--- config.mk ---
export PLATFORM = ihp-sg13g2
export DESIGN_NAME = mem_access_ctrl_flat
export DESIGN_NICKNAME = d
export VERILOG_FILES = /design/src/rtl/mem_access_ctrl_if.sv /design/src/rtl/mem_access_ctrl.sv /design/src/flat_wrapper.sv
export SDC_FILE = /design/constraint.sdc
export NUM_CORES = 1
export LEC_CHECK = 0
export ABC_AREA = 1
export ABC_CLOCK_PERIOD_IN_PS = 1800
export BUFFER_PORTS_ARGS = -buffer_cell sg13g2_buf_2
export CORE_ASPECT_RATIO = 0.7
export CORE_MARGIN = 25
export CORE_UTILIZATION = 42
export DETAILED_ROUTE_END_ITERATION = 16
export PLACE_DENSITY = 0.95
export SETUP_SLACK_MARGIN = 0.05
export SKIP_LAST_GASP = 1
export SLEW_MARGIN = 20
export SYNTH_ARGS = -nofsm -noshare
export SYNTH_HDL_FRONTEND = slang
export SYNTH_SLANG_ARGS = --single-unit
--- constraint.sdc ---
create_clock -name clk_i -period 1.8 [get_ports clk_i]
set_input_delay 0.36 -clock clk_i [delete_from_list [all_inputs] [get_ports clk_i]]
set_output_delay 0.36 -clock clk_i [all_outputs]
set_load 0.02 [all_outputs]
--- src/rtl/mem_access_ctrl_if.sv ---
// Memory-port bundle between the hidden-register access sequencer and external memory.
// Latency: none, wires only; the master drives request/address/data, the slave answers.
// Backpressure: the slave stalls by withholding mem_ack_i; the master holds its request.
interface mem_access_ctrl_if #(
    parameter int WORD = 16
);

    // Request side, driven by the sequencer
    logic              mem_req_o;
    logic              mem_we_o;
    logic [1:0]        mem_be_o;
    logic [WORD-1:0]   mem_addr_o;
    logic [WORD-1:0]   mem_wdata_o;

    // Response side, driven by the memory
    logic              mem_ack_i;
    logic [WORD-1:0]   mem_rdata_i;

    modport master (
        output mem_req_o,
        output mem_we_o,
        output mem_be_o,
        output mem_addr_o,
        output mem_wdata_o,
        input  mem_ack_i,
        input  mem_rdata_i
    );

    modport slave (
        input  mem_req_o,
        input  mem_we_o,
        input  mem_be_o,
        input  mem_addr_o,
        input  mem_wdata_o,
        output mem_ack_i,
        output mem_rdata_i
    );

endinterface

--- src/rtl/mem_access_ctrl.sv ---
// Sequencer for MAR/OMDR/IMDR/IR writes and one req/ack memory cycle per fetch/load/store.
// Latency: strobe -> done_o is 3 cycles plus wait states; misaligned requests finish next cycle.
// Backpressure: busy_o high outside IDLE, strobes ignored then; bus waits held until mem_ack_i.
// Optional bus-wait timeout is enabled by defining MEM_TIMEOUT_EN (TIMEOUT cycles of req).
module mem_access_ctrl #(
    parameter int WORD    = 16,
    parameter int TIMEOUT = 15
) (
    input  logic               clk_i,
    input  logic               rst_i,

    // Control-unit request side
    input  logic               fetch_i,
    input  logic               load_i,
    input  logic               store_i,
    input  logic               byte_i,
    input  logic [WORD-1:0]    addr_i,
    input  logic [WORD-1:0]    wdata_i,
    output logic               busy_o,
    output logic               done_o,
    output logic               err_o,

    // Hidden-register file side
    output logic               MARwr_o,
    output logic               OMDRwr_o,
    output logic               IMDRwr_o,
    output logic               IRwr_o,
    output logic [WORD-1:0]    MARdat_o,
    output logic [WORD-1:0]    OMDRdat_o,
    output logic [WORD-1:0]    IMDRdat_o,
    output logic [WORD-1:0]    IRdat_o,
    input  logic [WORD-1:0]    MARq_i,
    input  logic [WORD-1:0]    OMDRq_i,

    // External memory port
    mem_access_ctrl_if.master  mem_bus
);

    typedef enum logic [1:0] {
        S_IDLE  = 2'd0,
        S_LATCH = 2'd1,
        S_BUS   = 2'd2,
        S_DONE  = 2'd3
    } state_t;

    typedef enum logic [1:0] {
        OP_FETCH = 2'd0,
        OP_LOAD  = 2'd1,
        OP_STORE = 2'd2
    } op_t;

    // Sequencer state and the request captured in IDLE
    state_t            state_q, state_d;
    op_t               op_q,    op_d;
    logic              byte_q,  byte_d;
    logic [WORD-1:0]   addr_q,  addr_d;
    logic              err_q,   err_d;

    // Alignment result of the request being accepted this cycle
    logic              misalign;

    // Byte lane picked from the read data for byte loads
    logic [7:0]        rd_byte;

`ifdef MEM_TIMEOUT_EN
    localparam int CW = (TIMEOUT < 2) ? 1 : $clog2(TIMEOUT + 1);

    // Cycles spent in BUS without an acknowledge
    logic [CW-1:0]     cnt_q, cnt_d;
    logic              wait_expired;

    // Last permitted request cycle: an ack here still completes normally
    assign wait_expired = (cnt_q == CW'(TIMEOUT - 1));
`else
    // Without the timeout the limit parameter has no function
    logic              unused_timeout;
    assign unused_timeout = (TIMEOUT != 0);
`endif

    // State and request registers; reset returns to IDLE so every output drops at once
    always_ff @(posedge clk_i or negedge rst_i) begin
        if (!rst_i) begin
            state_q <= S_IDLE;
            op_q    <= OP_FETCH;
            byte_q  <= 1'b0;
            addr_q  <= '0;
            err_q   <= 1'b0;
`ifdef MEM_TIMEOUT_EN
            cnt_q   <= '0;
`endif
        end else begin
            state_q <= state_d;
            op_q    <= op_d;
            byte_q  <= byte_d;
            addr_q  <= addr_d;
            err_q   <= err_d;
`ifdef MEM_TIMEOUT_EN
            cnt_q   <= cnt_d;
`endif
        end
    end

    // Next-state logic: accept and check requests in IDLE, wait for ack in BUS
    always_comb begin
        state_d  = state_q;
        op_d     = op_q;
        byte_d   = byte_q;
        addr_d   = addr_q;
        err_d    = err_q;
        misalign = 1'b0;
`ifdef MEM_TIMEOUT_EN
        cnt_d    = cnt_q;
`endif
        case (state_q)
            S_IDLE: begin
                if (fetch_i || load_i || store_i) begin
                    // Fetch wins over load, load over store; fetches are always word-sized
                    if (fetch_i) begin
                        op_d   = OP_FETCH;
                        byte_d = 1'b0;
                    end else if (load_i) begin
                        op_d   = OP_LOAD;
                        byte_d = byte_i;
                    end else begin
                        op_d   = OP_STORE;
                        byte_d = byte_i;
                    end
                    // Only word accesses need even addresses
                    misalign = addr_i[0] & ~byte_d;
                    addr_d   = addr_i;
                    err_d    = misalign;
                    state_d  = misalign ? S_DONE : S_LATCH;
                end
            end

            S_LATCH: begin
                state_d = S_BUS;
`ifdef MEM_TIMEOUT_EN
                cnt_d   = '0;
`endif
            end

            S_BUS: begin
                if (mem_bus.mem_ack_i) begin
                    state_d = S_DONE;
                end
`ifdef MEM_TIMEOUT_EN
                else if (wait_expired) begin
                    state_d = S_DONE;
                    err_d   = 1'b1;
                end else begin
                    cnt_d   = cnt_q + CW'(1);
                end
`endif
            end

            S_DONE: begin
                state_d = S_IDLE;
            end

            default: begin
                state_d = S_IDLE;
            end
        endcase
    end

    // Read-data lane selection follows the latched low address bit
    assign rd_byte = addr_q[0] ? mem_bus.mem_rdata_i[15:8] : mem_bus.mem_rdata_i[7:0];

    // Output decode: every output is zero unless its state explicitly drives it
    always_comb begin
        busy_o              = (state_q != S_IDLE);
        done_o              = 1'b0;
        err_o               = 1'b0;
        MARwr_o             = 1'b0;
        OMDRwr_o            = 1'b0;
        IMDRwr_o            = 1'b0;
        IRwr_o              = 1'b0;
        MARdat_o            = '0;
        OMDRdat_o           = '0;
        IMDRdat_o           = '0;
        IRdat_o             = '0;
        mem_bus.mem_req_o   = 1'b0;
        mem_bus.mem_we_o    = 1'b0;
        mem_bus.mem_be_o    = 2'b00;
        mem_bus.mem_addr_o  = '0;
        mem_bus.mem_wdata_o = '0;

        case (state_q)
            S_LATCH: begin
                MARwr_o  = 1'b1;
                MARdat_o = addr_q;
                if (op_q == OP_STORE) begin
                    OMDRwr_o  = 1'b1;
                    // A byte store replicates the byte so either lane carries it
                    OMDRdat_o = byte_q ? {wdata_i[7:0], wdata_i[7:0]} : wdata_i;
                end
            end

            S_BUS: begin
                mem_bus.mem_req_o   = 1'b1;
                mem_bus.mem_we_o    = (op_q == OP_STORE);
                mem_bus.mem_be_o    = byte_q ? (addr_q[0] ? 2'b10 : 2'b01) : 2'b11;
                mem_bus.mem_addr_o  = MARq_i;
                mem_bus.mem_wdata_o = OMDRq_i;
                // Read data is captured at the same edge that samples the ack
                if (mem_bus.mem_ack_i && (op_q != OP_STORE)) begin
                    IMDRwr_o  = 1'b1;
                    IMDRdat_o = byte_q ? {{(WORD-8){1'b0}}, rd_byte} : mem_bus.mem_rdata_i;
                    if (op_q == OP_FETCH) begin
                        IRwr_o  = 1'b1;
                        IRdat_o = mem_bus.mem_rdata_i;
                    end
                end
            end

            S_DONE: begin
                done_o = 1'b1;
                err_o  = err_q;
            end

            default: begin
            end
        endcase
    end

endmodule
--- src/flat_wrapper.sv ---
// flat-port wrapper written by rule: the top's interface ports become plain ports
module mem_access_ctrl_flat 
#(
    parameter int WORD    = 16,
    parameter int TIMEOUT = 15
)
  (clk_i, rst_i, fetch_i, load_i, store_i, byte_i, addr_i, wdata_i, busy_o, done_o, err_o, MARwr_o, OMDRwr_o, IMDRwr_o, IRwr_o, MARdat_o, OMDRdat_o, IMDRdat_o, IRdat_o, MARq_i, OMDRq_i, mem_bus_mem_req_o, mem_bus_mem_we_o, mem_bus_mem_be_o, mem_bus_mem_addr_o, mem_bus_mem_wdata_o, mem_bus_mem_ack_i, mem_bus_mem_rdata_i);
  mem_access_ctrl_if #(.WORD(WORD)) mem_bus_i ();
  input  logic clk_i;
  input  logic rst_i;
  input  logic fetch_i;
  input  logic load_i;
  input  logic store_i;
  input  logic byte_i;
  input  logic [WORD-1:0] addr_i;
  input  logic [WORD-1:0] wdata_i;
  output logic busy_o;
  output logic done_o;
  output logic err_o;
  output logic MARwr_o;
  output logic OMDRwr_o;
  output logic IMDRwr_o;
  output logic IRwr_o;
  output logic [WORD-1:0] MARdat_o;
  output logic [WORD-1:0] OMDRdat_o;
  output logic [WORD-1:0] IMDRdat_o;
  output logic [WORD-1:0] IRdat_o;
  input  logic [WORD-1:0] MARq_i;
  input  logic [WORD-1:0] OMDRq_i;
  output wire logic [$bits(mem_bus_i.mem_req_o)-1:0] mem_bus_mem_req_o;
  output wire logic [$bits(mem_bus_i.mem_we_o)-1:0] mem_bus_mem_we_o;
  output wire logic [$bits(mem_bus_i.mem_be_o)-1:0] mem_bus_mem_be_o;
  output wire logic [$bits(mem_bus_i.mem_addr_o)-1:0] mem_bus_mem_addr_o;
  output wire logic [$bits(mem_bus_i.mem_wdata_o)-1:0] mem_bus_mem_wdata_o;
  input wire logic [$bits(mem_bus_i.mem_ack_i)-1:0] mem_bus_mem_ack_i;
  input wire logic [$bits(mem_bus_i.mem_rdata_i)-1:0] mem_bus_mem_rdata_i;
  assign mem_bus_mem_req_o = mem_bus_i.mem_req_o;
  assign mem_bus_mem_we_o = mem_bus_i.mem_we_o;
  assign mem_bus_mem_be_o = mem_bus_i.mem_be_o;
  assign mem_bus_mem_addr_o = mem_bus_i.mem_addr_o;
  assign mem_bus_mem_wdata_o = mem_bus_i.mem_wdata_o;
  assign mem_bus_i.mem_ack_i = mem_bus_mem_ack_i;
  assign mem_bus_i.mem_rdata_i = mem_bus_mem_rdata_i;
  mem_access_ctrl #(.WORD(WORD), .TIMEOUT(TIMEOUT)) u_core (.clk_i(clk_i), .rst_i(rst_i), .fetch_i(fetch_i), .load_i(load_i), .store_i(store_i), .byte_i(byte_i), .addr_i(addr_i), .wdata_i(wdata_i), .busy_o(busy_o), .done_o(done_o), .err_o(err_o), .MARwr_o(MARwr_o), .OMDRwr_o(OMDRwr_o), .IMDRwr_o(IMDRwr_o), .IRwr_o(IRwr_o), .MARdat_o(MARdat_o), .OMDRdat_o(OMDRdat_o), .IMDRdat_o(IMDRdat_o), .IRdat_o(IRdat_o), .MARq_i(MARq_i), .OMDRq_i(OMDRq_i), .mem_bus(mem_bus_i));
endmodule
==> out/metrics.yaml, run 1 <==
route:
  drt-metal2-wl_um: 6300
  dr.first_iter.drc_count: 129
  firstDrtPassIters: 4
  wirelength_um: 13100
  drtAntennaViolNets: 0
  dr_wl_metal4_um: 271
  vias: 2373
  wl_per_cell_um: 27.2
  drc: 0
  wl_metal3_um: 6510
  via_per_inst: 4.92
power:
  ir_drop_mv: 9.20
  p_leak_nw: 157
  intPower_w: 0.00173
  swShare_pct: 42.0
  combPwrFrac_pct: 57.0
  power_frac_seq_pct: 36.0
  p_switching_w: 0.00126
  power_density_nw_per_um2: 597
  clockPowerShare_pct: 7.0
timing:
  period_share_pct: 88.3
  max_freq_mhz: 629
  fin_ws_ps: 211
  finalHoldViolations: 0
  fin_crit_ps: 1590
  finalSetupViolations: 0
  relSlewSlack_pct: 87.5
  rsz0062_at_grt: "false"
  fin_skew_ps: 1.80
  setup_tns_ps: 0
  drv_slew: 0
  drv_fanout: 0
  worst_pin_slew_ps: 314
synthesis:
  synth_seq_cells: 22
  syn_avg_cell_area_um2: 11.5
  yosys.cell_types.count: 17
  syn_nets: 359
  synth_most_common_cell: "nor2b_1"
  yosysWarnings: 1
  netlist.area_leader.share_pct: 34.4
  synthTopCellsByArea: "dfrbpq_1, nor2b_1, nand2_1"
  synth_top_area_cell: "dfrbpq_1"
  synth-seq-area-share_pct: 34.4
  synth_flop_cell: "dfrbpq_1"
  synth_commonest_cells: "nor2b_1, nand2_1, nor2_1"
  mappedNetlistArea_um2: 3130
  synth_cells: 272
min_path:
  min_path_type: "reg2reg"
floorplanning:
  rows: 18
  ioPinCount: 194
  chipHeight_um: 122
  die_w_um: 153
  tap-cell-count: 0
  start_util_pct: 44.8
  dieArea_um2: 18700
  core-area_um2: 6990
setup_path:
  crit_path_max_incr_delay_ps: 230
  end_kind: "primary output"
  path_cells: "inv_1, nor2_1, inv_2, buf_1, buf_1, nor2b_1, buf_2"
  cp_common_cell: "buf_1"
  critPathKind: "reg2out"
  cp.arrival_ps: 1230
  required_ps: 1440
  slowest_stage: "dfrbpq_1"
  crit_fanout: 8
  cp-start-kind: "register"
place:
  gp_congestion: 0.656
  placedInstanceArea_um2: 4920
  dp_cells: 475
  post-place-ws_ps: 281
  portBuffers: 193
  post-dp-hpwl_um: 11800
layout:
  diodes: 0
  finish.utilization_pct: 71.7
  fillers: 379
  fin_nets: 569
  finalNonFillerCells: 482
  drive_gt1_share_pct: 44.6
  fin_area_um2: 5010
  area_growth_pct: 59.9
clock_network:
  cts_buffer_depth: 2
  postCtsHoldBufs: 0
  clkTransAtPathRegs_ps: 40
  tritoncts: "done"
  htree_levels: 2
  postCtsSetupRepairBufs: 0
  ctsResizeCount: 0
  cts_root_buffer: "buf_4"
  cts_made_buffers: 5
  cts.sinks: 22
  clk-insertion-delay-late_ps: 190
grt:
  gr-usage-all-layers_pct: 9.07
  grt_pass1_wl_um: 18400
  grt-ovfl-total: 0
  grt_pass1_vias: 2406
  grt_start_max_net_pins: 9
  antenna_found_initial: 0
run:
  drv_cap: 0
outcome:
  status: "completed"
-- layout make-up --
type / instances / area, um^2 / share of cell area [%]
Sequential cell: 22 / 1080 / 21.5
Clock inverter: 2 / 10.9 / 0.217
Multi-Input combinational cell: 212 / 1790 / 35.7
Inverter: 24 / 136 / 2.72
Timing Repair Buffer: 217 / 1930 / 38.4
Clock buffer: 5 / 72.6 / 1.45
-- power by group through the flow --
stage,clock (W),sequential [W],combinational (W)
after floorplan,0,0.00105,0.00103
after global placement,0,0.00107,0.00166
after detailed placement,0,0.00108,0.00171
after CTS,0.000218,0.00108,0.00172
after global routing,0.000236,0.00109,0.00186
final,0.000210,0.00108,0.00171
-- state kept, by name, summed over array words and instances, names as in the netlist --
register / cells
u_core.byte_q: 1
u_core.addr_q: 16
u_core.op_q: 2
u_core.state_q: 2
u_core.err_q: 1
-- path summary, 6_finish.rpt --
kind	start	end	slack [ps]	cells after the start
hold / removal	u_core.addr_q[12]	u_core.addr_q[12]	290	2
hold reg to reg	u_core.addr_q[12]	u_core.addr_q[12]	290	2
setup / recovery	u_core.state_q[1]	mem_bus_mem_addr_o[8]	210	7
min in group asynchronous	rst_i	u_core.addr_q[5]	400	1
max in group asynchronous	rst_i	u_core.addr_q[12]	1110	2
setup reg to reg	u_core.state_q[0]	u_core.addr_q[8]	540	5
-- worst max-delay path, delay by kind of cell, from the launching register on --
family                 cells  cell delay (ps)
flip-flops                 1              230
buffers and inverters      5              580
AND/OR/NAND/NOR            2              230
-- metal layers --
metal	up-vias	share of wire [%]	global-route usage [%]
Metal5	-	0.21	0
Metal4	3	2.1	0.203
Metal3	43	50	15.9
Metal2	1060	48	20.8
Metal1	1267	-	-
-- per-stage QoR --
| stage | hold WS (ps) | power [W] |
|---|---|---|
| 6_report | 288 | 0.00299 |
| 5_1_grt | 298 | 0.00319 |
| 4_1_cts | 291 | 0.00301 |
| 3_5_place_dp | 278 | 0.00279 |
| 3_3_place_gp | 272 | 0.00274 |
| 2_1_floorplan | 263 | 0.00208 |
-- cell families (layout without fill, tap and decap cells) --
group	after synthesis	in the layout	synth area share, %
buffers and inverters	38	248	8.57
AND/OR/NAND/NOR	193	193	51.5
flip-flops	22	22	34.4
AO/OA/AOI/OAI	19	19	5.50
-- placed cells by master, fill, tap and decap left out, drive strengths merged --
cell type and n:
nand3 20, and2 1, nand2 63, nor2 42
nor2b 66, dfrbpq 22, buf 222, a21oi 19
nand3b 1, inv 26
Power figures use the tool's default switching activity.
==> run 2: changes to the inputs <==
- BUFFER_PORTS_ARGS: -buffer_cell sg13g2_buf_2 -> -buffer_cell sg13g2_buf_4
==> out/metrics.yaml, run 2 (synthesis results as in run 1) <==
grt:
  antenna_found_initial: 0  # unchanged
  grt_pass1_wl_um: 19900  # +8.2%
  grt_pass1_vias: 2481  # +3.1%
  gr-usage-all-layers_pct: 9.87  # +0.81 points
  grt_start_max_net_pins: 9  # unchanged
  grt-ovfl-total: 0  # unchanged
clock_network:
  tritoncts: "done"
  clkTransAtPathRegs_ps: 40  # about the same
  clk-insertion-delay-late_ps: 190  # about the same
  htree_levels: 2  # unchanged
  cts_made_buffers: 5  # unchanged
  postCtsSetupRepairBufs: 0  # unchanged
  cts.sinks: 22  # unchanged
  ctsResizeCount: 0  # unchanged
  cts_buffer_depth: 2  # unchanged
  cts_root_buffer: "buf_4"
  postCtsHoldBufs: 0  # unchanged
route:
  vias: 2362  # -0.46%
  dr.first_iter.drc_count: 153  # +19%
  drc: 0  # unchanged
  wirelength_um: 13900  # +5.9%
  wl_per_cell_um: 28.6  # +5.2%
  drtAntennaViolNets: 0  # unchanged
  via_per_inst: 4.87  # -1.1%
  firstDrtPassIters: 4  # unchanged
floorplanning:
  tap-cell-count: 0  # unchanged
  core-area_um2: 6990  # unchanged
  ioPinCount: 194  # unchanged
  dieArea_um2: 18700  # unchanged
  chipHeight_um: 122  # unchanged
  die_w_um: 153  # unchanged
  start_util_pct: 44.8  # unchanged
  rows: 18  # unchanged
timing:
  fin_crit_ps: 1600  # +9.76 ps
  finalHoldViolations: 0  # unchanged
  max_freq_mhz: 626  # -0.61%
  fin_skew_ps: 3.75  # +1.94 ps
  finalSetupViolations: 0  # unchanged
  rsz0062_at_grt: "false"
  drv_fanout: 0  # unchanged
  relSlewSlack_pct: 89.1  # +1.6 points
  fin_ws_ps: 201  # -9.75 ps
  drv_slew: 0  # unchanged
  period_share_pct: 88.8  # +0.54 points
  setup_tns_ps: 0  # unchanged
  worst_pin_slew_ps: 273  # -41.3 ps
place:
  dp_cells: 478  # +0.63%
  gp_congestion: 0.653  # -0.41%
  post-dp-hpwl_um: 12600  # +6.8%
  portBuffers: 193  # unchanged
  post-place-ws_ps: 221  # -59.6 ps
layout:
  drive_gt1_share_pct: 44.3  # -0.28 points
  finalNonFillerCells: 485  # +0.62%
  area_growth_pct: 94.1
  fin_nets: 572  # +0.53%
  finish.utilization_pct: 87.0  # +15 points
  largest_reg_flops: 16  # unchanged
  final_cell_mix: "buf_4, nor2b_1, nand2_1, nor2_1, buf_1"
  top_regs: "u_core.addr_q (16), u_core.op_q (2), u_core.state_q (2)"
  diodes: 0  # unchanged
  regMostFlops: "u_core.addr_q"
  layout_commonest_cell: "buf_4"
power:
  swShare_pct: 39.4  # -2.6 points
  clockPowerShare_pct: 6.3  # -0.7 points
  p_switching_w: 0.00131  # +4.1%
  power_density_nw_per_um2: 546  # -8.5%
  fin_total_pwr_w: 0.00332  # +11%
  p_leak_nw: 128  # -19%
  combPwrFrac_pct: 61.2  # +4.2 points
  intPower_w: 0.00201  # +16%
  ir_drop_mv: 6.66  # -28%
  power_frac_seq_pct: 32.5  # -3.5 points
setup_path:
  rr_startpoint: "u_core.state_q[0]"
  r2r_slack_ps: 610  # +70 ps
  cp.buffers_inverters: 3  # -2
  crit_path_max_incr_delay_ps: 220  # about the same
  slowest_stage: "dfrbpq_1"
  reg2reg_depth: 5  # unchanged
  end_kind: "primary output"
  cp.arrival_ps: 1240  # about the same
  crit_family: "simple AND/OR/NAND/NOR gates"
  crit_cells: 7  # unchanged
  cp-start-kind: "register"
  required_ps: 1440  # about the same
  path_cells: "inv_2, nand3_1, nor2_2, nand2_2, buf_1, nor2b_1, buf_4"
  crit_fanout: 8  # unchanged
  critPathKind: "reg2out"
  r2r-end: "u_core.op_q[1]"
min_path:
  holdCritStartpoint: "u_core.addr_q[3]"
  hold_depth: 2  # unchanged
  hold_end: "u_core.addr_q[3]"
  min_path_type: "reg2reg"
run:
  drv_cap: 0  # unchanged
outcome:
  status: "completed"
## run 2: worst reg2reg max path, delay by kind of cell, from the launching register on
family | cells | stage delay [ps]
compound gates | 1 | 110
buf+inv | 2 | 360
flops | 1 | 220
simple gates | 2 | 360
## run 2: routing by layer
| layer | global-route usage (%) | part of all wire, % | wire length (um) |
|---|---|---|---|
| Metal4 | 0.203 | 1.9 | 261 |
| Metal3 | 17.3 | 50 | 6920 |
| Metal5 | 0 | 0 | 0 |
| Metal2 | 22.7 | 48 | 6700 |
## run 2: power groups by stage
stage               registers, W  clock network (W)  logic (W)
floorplan                0.00105                  0    0.00103
detailed placement       0.00109                  0    0.00203
global placement         0.00108                  0    0.00198
finish                   0.00108           0.000211    0.00203
global route             0.00110           0.000237    0.00219
CTS                      0.00108           0.000217    0.00204
## run 2: area by class of cell
type,count,area (um^2)
timing repair buffer,220,3000
multi-input combinational,212,1790
sequential,22,1080
fill,272,907
inverter,24,136
clock buffer,5,72.6
clock inverter,2,10.9
## run 2: per-stage QoR
| step | hold slack, ps | cell area (um^2) |
|---|---|---|
| after floorplan | 263 | 3130 |
| after global placement | 272 | 6000 |
| after detailed placement | 277 | 6000 |
| after CTS | 290 | 6080 |
| after global routing | 307 | 6080 |
| final | 285 | 6080 |
## run 2: worst max-delay path by stage
stage / from / to / slack (ps)
4_1_cts: u_core.state_q[1] / mem_bus_mem_addr_o[12] / 170
6_report: u_core.state_q[0] / IRdat_o[0] / 200
3_3_place_gp: mem_bus_mem_ack_i / IRdat_o[0] / 290
3_5_place_dp: mem_bus_mem_ack_i / IRdat_o[4] / 220
2_1_floorplan: mem_bus_mem_ack_i / IRdat_o[10] / 460
5_1_grt: u_core.state_q[0] / IRdat_o[4] / 60
==> run 3: changes to the inputs <==
- CELL_PAD_IN_SITES_DETAIL_PLACEMENT: unset -> 0
- CELL_PAD_IN_SITES_GLOBAL_PLACEMENT: unset -> 1
- CORE_UTILIZATION: 42 -> 27
- PLACE_DENSITY: 0.95 -> 0.94
==> out/metrics.yaml, run 3 (synthesis results as in run 1) <==
layout:
  drive_gt1_share_pct: 44.5  # +0.18 points
  fin_nets: 570  # -0.35%
  top_regs: "u_core.addr_q (16), u_core.op_q (2), u_core.state_q (2)"
  final_cell_mix: "buf_4, nor2b_1, nand2_1, nor2_1, buf_1"
  regMostFlops: "u_core.addr_q"
  diodes: 0  # unchanged
  largest_reg_flops: 16  # unchanged
  area_growth_pct: 93.7
  layout_commonest_cell: "buf_4"
  fin_area_um2: 6070  # -0.21%
floorplanning:
  ioPinCount: 194  # unchanged
  dieArea_um2: 25000  # +34%
  start_util_pct: 28.1  # -17 points
  rows: 23  # +5
  core-area_um2: 11100  # +59%
  chipHeight_um: 140  # +15%
  tap-cell-count: 0  # unchanged
  die_w_um: 179  # +17%
clock_network:
  ctsResizeCount: 0  # unchanged
  tritoncts: "done"
  cts_root_buffer: "buf_4"
  clkTransAtPathRegs_ps: 40  # about the same
  cts.sinks: 22  # unchanged
  clk-insertion-delay-late_ps: 190  # about the same
  cts_made_buffers: 5  # unchanged
  postCtsHoldBufs: 0  # unchanged
  htree_levels: 2  # unchanged
  cts_buffer_depth: 2  # unchanged
  postCtsSetupRepairBufs: 0  # unchanged
place:
  post-dp-hpwl_um: 12600  # -0.21%
  gp_congestion: 0.651  # -0.40%
  portBuffers: 193  # unchanged
  placedInstanceArea_um2: 5980  # -0.24%
route:
  dr.first_iter.drc_count: 141  # -7.8%
  drc: 0  # unchanged
  wl_per_cell_um: 28.7  # +0.20%
  vias: 2311  # -2.2%
  wirelength_um: 13900  # -0.22%
  via_per_inst: 4.78  # -1.8%
  drtAntennaViolNets: 0  # unchanged
  firstDrtPassIters: 4  # unchanged
setup_path:
  cp.arrival_ps: 1280  # +40 ps
  required_ps: 1440  # about the same
  cp-start-kind: "register"
  rr_startpoint: "u_core.state_q[0]"
  critPathKind: "reg2out"
  end_kind: "primary output"
  crit_fanout: 7  # -1
  cp-startpoint: "u_core.state_q[0]"
timing:
  max_freq_mhz: 611  # -2.4%
  finalHoldViolations: 0  # unchanged
  relSlewSlack_pct: 90.0  # +0.89 points
  rsz0062_at_grt: "false"
  fin_crit_ps: 1640  # +38.8 ps
  setup_tns_ps: 0  # unchanged
  drv_fanout: 0  # unchanged
  finalSetupViolations: 0  # unchanged
  worst_pin_slew_ps: 251  # -22.3 ps
  period_share_pct: 91.0  # +2.2 points
  fin_skew_ps: 3.94  # +0.187 ps
  drv_slew: 0  # unchanged
power:
  p_switching_w: 0.00129  # -1.3%
  swShare_pct: 39.1  # -0.27 points
  ir_drop_mv: 7.40  # +11%
  power_density_nw_per_um2: 544  # -0.40%
  power_frac_seq_pct: 32.6  # about the same
  clockPowerShare_pct: 6.5  # +0.2 points
  intPower_w: 0.00201  # -0.17%
  combPwrFrac_pct: 60.9  # -0.3 points
  p_leak_nw: 373  # +190%
grt:
  grt_pass1_vias: 2532  # +2.1%
  grt_pass1_wl_um: 19800  # -0.40%
  gr-usage-all-layers_pct: 7.29  # -2.6 points
  grt_start_max_net_pins: 9  # unchanged
  grt-ovfl-total: 0  # unchanged
  antenna_found_initial: 0  # unchanged
outcome:
  status: "completed"
min_path:
  holdCritStartpoint: "u_core.addr_q[9]"
  min_path_type: "reg2reg"
run:
  drv_cap: 0  # unchanged
run 3: cell count changes in the layout (fill, tap and decap cells not counted):
cell | before | now
nor2_2 | 9 | 10
buf_1 | 27 | 25
inv_1 | 23 | 24
inv_2 | 3 | 2
nor2_1 | 33 | 32
run 3: worst paths after layout:
kind,to,slack [ps],depth (start not counted)
max,OMDRdat_o[3],160,6
min,u_core.addr_q[9],280,2
max reg2reg,u_core.addr_q[11],690,6
min reg2reg,u_core.addr_q[9],280,2
max in group asynchronous,u_core.addr_q[0],1090,2
min in group asynchronous,u_core.addr_q[2],380,1
run 3: cell type report:
type | instances | area, um^2
fill | 660 | 5070
inverter | 24 | 134
timing repair buffer | 218 | 2980
clock buffer | 5 | 72.6
clock inverter | 2 | 10.9
sequential | 22 | 1080
multi-input combinational | 212 | 1790
run 3: critical path: stages, from the launching register on:
cell      delay [ps]
dfrbpq_1         260
inv_2             50
nor2_1           200
nand2_2          170
buf_1            170
nor2b_1          110
buf_4            130
run 3: routing by layer:
metal   up-vias  global-route usage, %  part of all wire [%]  wire length, um
Metal5        -                      0                     0                0
Metal4        0                      0                  0.56               77
Metal3       18                   12.7                    49             6740
Metal2     1026                   16.9                    51             7030
Metal1     1267                      -                     -                -
run 3: metrics by stage:
step	std cells	util (%)	total power [W]	worst slack, ps	hold WS, ps
floorplan	272	-	0.00208	455	263
global placement	476	53.7	0.00308	284	273
detailed placement	476	53.7	0.00312	252	276
CTS	483	54.4	0.00334	108	289
global route	483	54.5	0.00355	55.5	314
finish	483	54.5	0.00330	163	285
run 3: power groups by stage:
stage | sequential (W) | combinational [W] | clock, W
finish | 0.00108 | 0.00201 | 0.000215
CTS | 0.00108 | 0.00204 | 0.000223
global route | 0.00110 | 0.00220 | 0.000247
detailed placement | 0.00109 | 0.00203 | 0
global placement | 0.00108 | 0.00200 | 0
floorplan | 0.00105 | 0.00103 | 0
